**src/rtl/alu_seq.sv**
```systemverilog
// alu_seq: parametrised ALU with registered operands and results, a
// carry/borrow/overflow flag, and an iterative shift-add multiplier.
// Upstream logic drives it with a start/done handshake.
module alu_seq #(
  parameter int WIDTH = 16
) (
  input  logic             clk,
  input  logic             rst,
  input  logic             start,
  input  logic [WIDTH-1:0] a,
  input  logic [WIDTH-1:0] b,
  input  logic             cin,
  input  logic [2:0]       func,
  output logic [WIDTH-1:0] w,
  output logic             zero,
  output logic             neg,
  output logic             cout,
  output logic             busy,
  output logic             done
);

  localparam int SHW = $clog2(WIDTH);

  typedef enum logic [1:0] {
    IDLE = 2'd0,
    EXEC = 2'd1,
    MUL  = 2'd2
  } state_t;

  typedef enum logic [2:0] {
    F_ADD = 3'd0,
    F_SUB = 3'd1,
    F_AND = 3'd2,
    F_OR  = 3'd3,
    F_XOR = 3'd4,
    F_NOT = 3'd5,
    F_SHL = 3'd6,
    F_MUL = 3'd7
  } func_t;

  state_t             state, state_nxt;
  logic [WIDTH-1:0]   a_r, b_r;
  logic               cin_r;
  func_t              func_r;
  logic [2*WIDTH-1:0] acc, mcand, acc_nxt;
  logic [SHW-1:0]     cnt;
  logic               last_step;
  logic [WIDTH-1:0]   alu_w;
  logic               alu_c;
  logic [WIDTH:0]     ext;

  assign busy      = (state != IDLE);
  assign last_step = (cnt == SHW'(WIDTH - 1));

  // Next-state logic for the IDLE / EXEC / MUL controller.
  always_comb begin
    // NOTE: every always_comb output gets a default first, so no path can
    // leave it unassigned and infer a latch.
    state_nxt = state;
    case (state)
      IDLE:    if (start) state_nxt = (func_t'(func) == F_MUL) ? MUL : EXEC;
      EXEC:    state_nxt = IDLE;
      MUL:     if (last_step) state_nxt = IDLE;
      default: state_nxt = IDLE;
    endcase
  end

  // Single-cycle operations on the latched operands; ext carries bit WIDTH
  // so carry, borrow and the last shifted-out bit all fall out of one add/shift.
  always_comb begin
    ext   = '0;
    alu_w = '0;
    alu_c = 1'b0;
    case (func_r)
      F_ADD: begin
        ext   = {1'b0, a_r} + {1'b0, b_r} + {{WIDTH{1'b0}}, cin_r};
        alu_w = ext[WIDTH-1:0];
        alu_c = ext[WIDTH];
      end
      F_SUB: begin
        // Bit WIDTH of the (WIDTH+1)-bit difference is the borrow: set exactly
        // when a < b + cin, including b = all-ones with cin = 1.
        ext   = {1'b0, a_r} - {1'b0, b_r} - {{WIDTH{1'b0}}, cin_r};
        alu_w = ext[WIDTH-1:0];
        alu_c = ext[WIDTH];
      end
      F_AND: alu_w = a_r & b_r;
      F_OR:  alu_w = a_r | b_r;
      F_XOR: alu_w = a_r ^ b_r;
      F_NOT: alu_w = ~a_r;
      F_SHL: begin
        // A shift of zero leaves ext[WIDTH] clear, which gives cout = 0.
        ext   = {1'b0, a_r} << b_r[SHW-1:0];
        alu_w = ext[WIDTH-1:0];
        alu_c = ext[WIDTH];
      end
      default: alu_w = '0;
    endcase
  end

  // One shift-add step: b_r is shifted right each cycle, so bit 0 is the
  // current multiplier bit; mcand is the multiplicand aligned to that bit.
  always_comb begin
    acc_nxt = acc + (b_r[0] ? mcand : '0);
  end

  // State, operand latches, multiplier datapath and registered results.
  always_ff @(posedge clk or posedge rst) begin
    // NOTE: sequential state uses non-blocking assignments so every register
    // samples pre-edge values regardless of statement order.
    if (rst) begin
      state  <= IDLE;
      a_r    <= '0;
      b_r    <= '0;
      cin_r  <= 1'b0;
      func_r <= F_ADD;
      acc    <= '0;
      mcand  <= '0;
      cnt    <= '0;
      w      <= '0;
      zero   <= 1'b1;
      neg    <= 1'b0;
      cout   <= 1'b0;
      done   <= 1'b0;
    end else begin
      state <= state_nxt;
      done  <= 1'b0;
      case (state)
        IDLE: begin
          if (start) begin
            a_r    <= a;
            b_r    <= b;
            cin_r  <= cin;
            func_r <= func_t'(func);
            acc    <= '0;
            mcand  <= {{WIDTH{1'b0}}, a};
            cnt    <= '0;
          end
        end
        EXEC: begin
          w    <= alu_w;
          zero <= (alu_w == '0);
          neg  <= alu_w[WIDTH-1];
          cout <= alu_c;
          done <= 1'b1;
        end
        MUL: begin
          acc   <= acc_nxt;
          mcand <= mcand << 1;
          b_r   <= b_r >> 1;
          cnt   <= cnt + 1'b1;
          if (last_step) begin
            w    <= acc_nxt[WIDTH-1:0];
            zero <= (acc_nxt[WIDTH-1:0] == '0);
            neg  <= acc_nxt[WIDTH-1];
            cout <= |acc_nxt[2*WIDTH-1:WIDTH];
            done <= 1'b1;
          end
        end
        default: ;
      endcase
    end
  end

endmodule
```
**config.mk**
```make
export PLATFORM = ihp-sg13g2
export DESIGN_NAME = alu_seq
export DESIGN_NICKNAME = d
export VERILOG_FILES = /design/src/rtl/alu_seq.sv
export SDC_FILE = /design/constraint.sdc
export NUM_CORES = 1
export LEC_CHECK = 0
export ABC_CLOCK_PERIOD_IN_PS = 6300
export BUFFER_PORTS_ARGS = -buffer_cell sg13g2_buf_2
export CAP_MARGIN = 25
export CELL_PAD_IN_SITES_DETAIL_PLACEMENT = 1
export CELL_PAD_IN_SITES_GLOBAL_PLACEMENT = 1
export CORE_MARGIN = 24
export CORE_UTILIZATION = 50
export DETAILED_ROUTE_END_ITERATION = 12
export HOLD_SLACK_MARGIN = 0.1
export PLACE_DENSITY_LB_ADDON = 0.1
export SKIP_CTS_REPAIR_TIMING = 1
export SLEW_MARGIN = 20
export SYNTH_ARGS = -nofsm -noshare
export SYNTH_HDL_FRONTEND = slang
export SYNTH_SLANG_ARGS = --single-unit
export TNS_END_PERCENT = 5
```
**constraint.sdc**
```tcl
create_clock -name clk -period 6.3 [get_ports clk]
set_input_delay 1.26 -clock clk [delete_from_list [all_inputs] [get_ports clk]]
set_output_delay 1.26 -clock clk [all_outputs]
set_load 0.05 [all_outputs]
```
==> results.yml, run 1 <==
floorplanning:
  die_area_sq_mm: 0.0640
  io_pins: 60
  core_sq_mm: 0.0411
  die_w_um: 253
  die_height_um: 253
  tap_cells: 0
  rows: 53
  start_util_pct: 51.2
clocking:
  clkTransAtPathRegs_ps: 30
  cts_buffers: 49
  clockBufferDepth: 3
  cts.sinks: 125
  htreeDepth: 5
  clk_latency_ps: 370
  cts_tree: "built"
  root_buffer: "buf_8"
synthesis:
  synth_top_cell_area_share_pct: 29.1
  synth.area.top_cells: "dfrbpq_1 29%, o21ai_1 8.9%, nand2_1 7.2%"
  synth_top_area_cell: "dfrbpq_1"
  ys.warnings.count: 1
  ys_ff_latch: 125
  synth.distinct_cells: 37
  syn_area_sq_mm: 0.0210
  synth_seq_area_share_pct: 29.1
  ys.flop_type: "dfrbpq_1"
  avgSynthCellArea_sq_um: 12.5
  syn-instance-count: 1682
  synthesis.nets: 1721
placed_design:
  finalWeightedCongestion: 0.518
  hpwl_um: 42100
  io_buffers: 59
worst_setup_path:
  endpoint_kind: "flip-flop"
  critPathLaunch: "b_r[0]"
  cp_max_fo: 8
  critPathRequiredTime_ps: 6540
  crit_arrival_ps: 3730
  r2r_start: "b_r[0]"
  startpoint_type: "flip-flop"
  crit_type: "flip-flop to flip-flop"
route:
  drc: 0
  vias_per_cell: 6.84
  drt_first_pass_iters: 5
  vias: 11900
  dr_wl_metal4_um: 1430
  metal3WireLength_um: 26300
  ant_nets: 0
  wl_per_cell_um: 30.8
  drtIter0Drc: 846
  wl_metal2_um: 25800
  totalWireLength_um: 53600
global_routing:
  antenna_found_initial: 0
  grt_pass1_wl_um: 83500
  grt_max_degree: 17
  grt_pass1_vias: 12200
  grt-ovfl-total: 0
  grtUsageTotal_pct: 10.9
power:
  power.share.combinational_pct: 37.8
  pwr-share-seq_pct: 35.5
  pwr-share-clk_pct: 26.7
  p_per_area_mw_per_mm2: 181
  max-vdd-ir-drop_mv: 5.90
  power_mw: 4.03
  power_leakage_nw: 1110
  p_int_mw: 2.60
  switching_power_mw: 1.43
  swShare_pct: 35.4
timing:
  period_minus_slack_ps: 3490
  rsz0062_at_grt: "false"
  max_slew_margin_pct: 75.8
  tns_ps: 0
  hold_viol: 0
  drv_fanout: 1
  max_freq_mhz: 287
  clock_skew_ps: 8.42
  slew_violations: 0
  finalSetupViolCount: 0
  worst_slew_pin_slew_ps: 607
  timing.final.crit_share_pct: 55.4
worst_hold_path:
  hold_path.class: "flip-flop to flip-flop"
  holdCritStartpoint: "w[13]"
cells_and_area:
  drive_gt1_share_pct: 6.96
  fin_nets: 1776
  diodes: 0
  syn_to_final_growth_pct: 6.34
outcome:
  violations: "max-fanout violations"
  status: "finished with violations"
flow_run:
  maxCapViolCount: 0
## state kept, by name, summed over array words and instances, names as in the netlist, 2 cells and up
name	count
a_r	16
w	16
b_r	16
mcand	32
func_r	3
state	2
cnt	4
acc	32
## cells in the final DEF (no fill, tap or decap), drive strengths merged, types with 34 or more instances in the layout
cell type	n
a21oi	132
a221oi	41
a22oi	61
buf	263
dfrbpq	125
inv	90
mux2	63
nand2	209
nand3	48
nor2	156
nor2b	49
nor3	34
o21ai	207
xnor2	48
## power groups by stage
stage	logic, mW	clock network [mW]	registers [mW]
after floorplan	1.13	0	1.43
after global placement	1.46	0	1.43
after detailed placement	1.49	0	1.44
after CTS	1.51	1.08	1.43
after global routing	1.66	1.13	1.45
final	1.53	1.08	1.43
## cells in the mapped netlist, types with 11 or more instances
master    instances
nor3_1           31
dfrbpq_1        125
inv_1            84
nor2_1          156
buf_2            23
a221oi_1         41
xnor2_1          48
nand3_1          48
or2_1            20
nand2b_1         29
buf_4            11
nor2b_1          49
mux2_1           63
a22oi_1          61
o21ai_1         207
nor4_1           13
and2_1           30
nand2_1         208
buf_1           165
a21o_1           27
xor2_1           30
a21oi_1         130
nand4_1          19
## per-layer routing
layer / up-vias / GRT usage, % / part of all wire, %
Metal1: 5938 / - / -
Metal2: 5679 / 25.1 / 48
Metal3: 272 / 19.1 / 49
Metal4: 5 / 0.0403 / 2.7
Metal5: - / 0 / 0.095
## worst max-delay path, stage by stage, from the launching register on
cell	delay [ps]
dfrbpq_1	200
buf_1	200
buf_1	210
buf_1	190
a21oi_1	160
nor2_1	120
nand3b_1	100
a21o_1	180
o21ai_1	230
a221oi_1	230
a221oi_1	460
nor4_1	170
nor4_2	190
a22oi_1	100
o21ai_1	190
nand4_1	160
a221oi_1	170
a21oi_1	100
## area by class of cell
cell class / count / area [sq um]
clock buffers: 49 / 1500
multi-input cells: 1260 / 12600
fillers: 2975 / 18700
clock inverters: 3 / 16.3
inverters: 87 / 486
flip-flops and latches: 125 / 6120
repair buffers: 214 / 1660
## metrics by stage
stage	util (%)	instance area [sq um]	hold WS, ps	cells	worst slack, ps
after global placement	50.7	20800	282	1686	3100
after detailed placement	50.7	20800	292	1686	2940
after CTS	54.4	22400	300	1738	2870
after global routing	54.4	22400	319	1738	2480
after floorplan	-	21000	280	1682	2690
final	54.4	22400	298	1738	2810
## final timing paths
kind | to | slack [ps] | cells past startpoint
max | cout | 2810 | 17
min | w[13] | 300 | 2
max reg2reg | cout | 2810 | 17
min reg2reg | w[13] | 300 | 2
max in group asynchronous | acc[17] | 3780 | 8
min in group asynchronous | a_r[1] | 1260 | 2
## logic make-up after synthesis
family / share of synthesized area [%]
AND/OR/NAND/NOR: 26.3
flip-flops: 29.1
XOR/XNOR: 5.39
AO/OA/AOI/OAI: 22.3
buffers and inverters: 11.1
multiplexers: 5.80
(Power assumes the default switching activity.)
==> inputs of run 2 (changes only) <==
--- a/config.mk
+++ b/config.mk
@@ -5,13 +5,13 @@
 export SDC_FILE = /design/constraint.sdc
 export NUM_CORES = 1
 export LEC_CHECK = 0
-export ABC_CLOCK_PERIOD_IN_PS = 6300
+export ABC_CLOCK_PERIOD_IN_PS = 2940
 export BUFFER_PORTS_ARGS = -buffer_cell sg13g2_buf_2
 export CAP_MARGIN = 25
 export CELL_PAD_IN_SITES_DETAIL_PLACEMENT = 1
 export CELL_PAD_IN_SITES_GLOBAL_PLACEMENT = 1
 export CORE_MARGIN = 24
-export CORE_UTILIZATION = 50
+export CORE_UTILIZATION = 44
 export DETAILED_ROUTE_END_ITERATION = 12
 export HOLD_SLACK_MARGIN = 0.1
 export PLACE_DENSITY_LB_ADDON = 0.1
==> constraint.sdc (replaced) <==
create_clock -name clk -period 2.94 [get_ports clk]
set_input_delay 0.588 -clock clk [delete_from_list [all_inputs] [get_ports clk]]
set_output_delay 0.588 -clock clk [all_outputs]
set_load 0.05 [all_outputs]
==> run 2 against run 1 <==
Effect of this change:
- the run still ends with max-fanout violations unresolved
- routed wire length grew 3.6%
- via count is essentially flat
- setup slack lost 2700 ps
- critical endpoint unchanged
==> results.yml, run 2 (synthesis results as in run 1) <==
power:
  p_int_mw: 5.67
  pwr-share-seq_pct: 35.1
  swShare_pct: 35.6
  max-vdd-ir-drop_mv: 12.8
  power_leakage_nw: 1440
  power.share.combinational_pct: 38.5
  p_per_area_mw_per_mm2: 384
  switching_power_mw: 3.13
  pwr-share-clk_pct: 26.5
placed_design:
  finalWeightedCongestion: 0.516
  io_buffers: 59
  place_inst: 1712
  place_area_sq_mm: 0.0210
  hpwl_um: 43700
floorplanning:
  die_area_sq_mm: 0.0711
  tap_cells: 0
  start_util_pct: 44.7
  die_w_um: 267
  rows: 57
  die_height_um: 267
  io_pins: 60
  core_sq_mm: 0.0471
worst_setup_path:
  startpoint_type: "flip-flop"
  critPathRequiredTime_ps: 3180
  cp_max_fo: 7
  crit_arrival_ps: 3080
  endpoint_kind: "flip-flop"
  crit_type: "flip-flop to flip-flop"
global_routing:
  antenna_found_initial: 0
  grtUsageTotal_pct: 10.0
  grt_pass1_vias: 12500
  grt_pass1_wl_um: 85600
  grt-ovfl-total: 0
  grt_max_degree: 17
timing:
  max_freq_mhz: 353
  max_slew_margin_pct: 78.5
  timing.final.crit_share_pct: 96.4
  finalHoldWorstSlack_ps: 297
  hold_viol: 0
  tns_ps: 0
  clock_skew_ps: 9.13
  period_minus_slack_ps: 2830
  drv_fanout: 1
  slew_violations: 0
  finalSetupViolCount: 0
  rsz0062_at_grt: "true"
  worst_slew_pin_slew_ps: 538
route:
  vias: 11900
  wl_per_cell_um: 30.9
  drtIter0Drc: 686
  vias_per_cell: 6.63
  drc: 0
  drt_first_pass_iters: 5
  totalWireLength_um: 55500
  ant_nets: 0
cells_and_area:
  instances_no_fill: 1794
  mostFrequentLayoutCell: "nand2_1"
  ff_latch_area_sq_mm: 0.00614
  fin_area_sq_mm: 0.0229
  fin_nets: 1832
  diodes: 0
  multi_input_area_sq_mm: 0.0127
  syn_to_final_growth_pct: 9.09
  final_core_util_pct: 48.7
  largest_registers: "acc (32), mcand (32)"
  fillers: 3473
  final_cell_mix: "208 x nand2_1, 207 x o21ai_1, 195 x buf_1, 154 x nor2_1, 128 x a21oi_1"
  drive_gt1_share_pct: 9.03
outcome:
  violations: "max-fanout violations"
  status: "finished with violations"
worst_hold_path:
  hold_path.class: "flip-flop to flip-flop"
clocking:
  root_buffer: "buf_8"
  cts_buffers: 49
  clk_latency_ps: 370
  clockBufferDepth: 3
  htreeDepth: 5
  cts.sinks: 125
  cts_tree: "built"
  clkTransAtPathRegs_ps: 20
flow_run:
  maxCapViolCount: 0
==> run 2: cell count changes in the layout (fill, tap and decap cells not counted), moves of 7 or more <==
cell,change
nor4_1,-7
dfrbpq_2,+8
nor4_2,+7
dfrbpq_1,-8
buf_1,+40
buf_2,+14
==> run 2: path summary, 6_finish.rpt <==
check / startpoint / to / slack [ps] / cells past startpoint
min in group asynchronous: rst / b_r[0] / 690 / 2
worst max-delay path: b_r[0] / cout / 110 / 20
worst min-delay path: w[0] / w[0] / 300 / 2
max in group asynchronous: rst / w[4] / 1560 / 5
worst min register to register: w[0] / w[0] / 300 / 2
worst max register to register: b_r[0] / cout / 110 / 20
==> run 2: layout make-up <==
class,count,area share [%]
Multi-Input combinational cell,1260,55.3
Clock inverter,3,0.0712
Sequential cell,125,26.8
Timing Repair Buffer,270,9.19
Clock buffer,49,6.56
Inverter,87,2.13
==> run 2: power by group through the flow <==
stage          combinational [mW]  sequential (mW)  clock, mW
6_report                     3.39             3.09       2.33
3_3_place_gp                 3.19             3.08          0
5_1_grt                      3.71             3.13       2.44
3_5_place_dp                 3.25             3.09          0
2_1_floorplan                2.43             3.07          0
4_1_cts                      3.28             3.08       2.35
==> run 2: layer usage <==
metal	wire length [um]	track usage [%]	vias to the layer above
Metal1	-	-	6030
Metal2	27000	22.6	5671
Metal3	27200	17.8	193
Metal4	1260	0.155	5
Metal5	27	0	-
==> run 2: through the flow <==
step	total power, mW	worst slack, ps
floorplan	5.50	5.22
global placement	6.27	26.9
detailed placement	6.35	-44.2
CTS	8.71	-42.6
global route	9.28	-75.7
finish	8.80	106
==> run 2: worst max-delay path: stages, from the launching register on <==
cell,delay [ps]
dfrbpq_2,220
buf_4,140
o21ai_1,50
and3_1,100
a221oi_1,160
buf_1,130
nor4_1,40
a221oi_1,240
buf_2,150
buf_1,70
o21ai_1,70
nand4_1,70
buf_1,100
nand2_1,80
xnor2_1,140
or4_1,220
nor4_2,210
and3_1,160
nand4_1,120
a221oi_1,170
a21oi_1,90
==> inputs of run 3 (changes only) <==
--- a/config.mk
+++ b/config.mk
@@ -10,8 +10,10 @@
 export CAP_MARGIN = 25
 export CELL_PAD_IN_SITES_DETAIL_PLACEMENT = 1
 export CELL_PAD_IN_SITES_GLOBAL_PLACEMENT = 1
+export CORE_ASPECT_RATIO = 0.6
 export CORE_MARGIN = 24
 export CORE_UTILIZATION = 44
+export CTS_CLUSTER_SIZE = 6
 export DETAILED_ROUTE_END_ITERATION = 12
 export HOLD_SLACK_MARGIN = 0.1
 export PLACE_DENSITY_LB_ADDON = 0.1
==> run 3 against run 2 <==
Effect of this change:
- the run still ends with max-fanout violations unresolved
- via count up 0.65%
- first-iteration DRC count decreased by 19%
- sequential power hardly changed
- total power rose by 13%
- worst hold slack is essentially flat
- critical endpoint unchanged
- largest power group unchanged
- highest routed layer unchanged
==> results.yml, run 3 (synthesis results as in run 1) <==
cells_and_area:
  largest_registers: "acc (32), mcand (32)"
  diodes: 0
  drive_gt1_share_pct: 9.32
  instances_no_fill: 1803
  syn_to_final_growth_pct: 12.9
  fin_nets: 1841
  final_cell_mix: "208 x nand2_1, 207 x o21ai_1, 194 x buf_1, 155 x nor2_1, 129 x a21oi_1"
  fin_area_sq_mm: 0.0237
  multi_input_area_sq_mm: 0.0127
  mostFrequentLayoutCell: "nand2_1"
  fillers: 3381
  ff_latch_area_sq_mm: 0.00613
  final_core_util_pct: 50.7
clocking:
  cts_tree: "built"
  cts_buffers: 49
  clockBufferDepth: 3
  root_buffer: "buf_16"
  cts.sinks: 125
  htreeDepth: 5
  clk_latency_ps: 290
  clkTransAtPathRegs_ps: 20
placed_design:
  pre_cts_ws_ps: -89.1
  place_inst: 1719
  hpwl_um: 48100
  finalWeightedCongestion: 0.526
  place_area_sq_mm: 0.0211
  io_buffers: 59
worst_setup_path:
  crit_type: "flip-flop to flip-flop"
  endpoint_kind: "flip-flop"
  reg2regPathDepth: 18
  critPathLaunch: "b_r[0]"
  r2r-end: "cout"
  crit_path_cell_trace: "buf_8, buf_2, buf_4, nand4_1, nor4_2, a221oi_1, a221oi_1, nand4_1, buf_1, nand2_1, xnor2_1, or4_1, nor4_2, buf_1, nand3_1, or3_1, a221oi_1, a21oi_1"
  cpPeakStageDelay_ps: 230
  critPathBufInv: 5
  cp.depth: 18
  slowest_stage: "a221oi_1"
  crit_arrival_ps: 3000
  reg2reg_setup_slack_ps: 110
  cp_max_fo: 8
  startpoint_type: "flip-flop"
  r2r_start: "b_r[0]"
  critical-path-top-delay-family: "simple AND/OR/NAND/NOR gates"
  path_common_cell: "a221oi_1"
  crit_end: "cout"
  critPathRequiredTime_ps: 3110
worst_hold_path:
  hold_path.class: "flip-flop to flip-flop"
timing:
  rsz0062_at_grt: "true"
  fin_ws_ps: 108
  timing.final.crit_share_pct: 96.3
  max_freq_mhz: 353
  slew_violations: 0
  finalSetupViolCount: 0
  clock_skew_ps: 5.77
  period_minus_slack_ps: 2830
  max_slew_margin_pct: 78.1
  drv_fanout: 1
  finalHoldWorstSlack_ps: 297
  hold_viol: 0
  tns_ps: 0
  worst_slew_pin_slew_ps: 548
power:
  power_leakage_nw: 1400
  max-vdd-ir-drop_mv: 7.85
  p_per_area_mw_per_mm2: 418
  power_mw: 9.91
floorplanning:
  start_util_pct: 44.9
  tap_cells: 0
  die_area_sq_mm: 0.0717
  io_pins: 60
  rows: 44
  die_height_um: 217
  die_w_um: 330
  core_sq_mm: 0.0469
flow_run:
  maxCapViolCount: 0
route:
  ant_nets: 0
  wl_metal2_um: 24600
  vias: 12000
  drtIter0Drc: 556
  wl_per_cell_um: 33.3
  drt_first_pass_iters: 5
  metal3WireLength_um: 34300
  totalWireLength_um: 60000
  drc: 0
  dr_wl_metal4_um: 876
  vias_per_cell: 6.64
outcome:
  status: "finished with violations"
  violations: "max-fanout violations"
global_routing:
  grt_max_degree: 17
  grt-ovfl-total: 0
  grt_pass1_vias: 12900
  grt_pass1_wl_um: 90000
  grtUsageTotal_pct: 10.7
  metal2_usage_pct: 19.6
  use_metal3_pct: 22.7
  busiest_layer: "Metal3"
  antenna_found_initial: 0
  use_metal4_pct: 0.0177
==> run 3: changes by cell type in the layout (fill, tap and decap cells not counted), moves of 2 or more <==
cell	change
buf_16	+33
buf_2	+8
buf_8	-32
dfrbpq_2	-2
dfrbpq_1	+2
==> run 3: final cells by class <==
type / instances / area share (%)
multi-input combinational: 1260 / 53.3
clock buffer: 49 / 9.36
timing repair buffer: 279 / 9.31
clock inverter: 3 / 0.0688
inverter: 87 / 2.08
sequential: 125 / 25.8
==> run 3: worst min path at each step <==
stage                     startpoint       to  cells after the start
final                        b_r[11]  b_r[10]                      2
after global routing         b_r[11]  b_r[10]                      2
after CTS                    b_r[11]  b_r[10]                      2
after detailed placement     b_r[11]  b_r[10]                      2
after global placement       b_r[11]  b_r[10]                      2
after floorplan               acc[4]   acc[4]                      2
==> run 3: report_power, final <==
part / switching, mW / internal, mW
Sequential: 0.308 / 2.80
Clock: 0.834 / 2.41
Combinational: 2.28 / 1.28
Total: 3.42 / 6.49
==> run 3: worst min-delay path, delay by kind of cell, from the launching register on <==
kind / cells / cell delay (ps)
AND/OR/NAND/NOR: 1 / 40
AO/OA/AOI/OAI: 1 / 40
flip-flops: 1 / 180
==> run 3: layer usage <==
metal / up-vias / share of wire (%)
Metal5: - / 0.43
Metal4: 14 / 1.5
Metal3: 201 / 57
Metal2: 5723 / 41
Metal1: 6038 / -
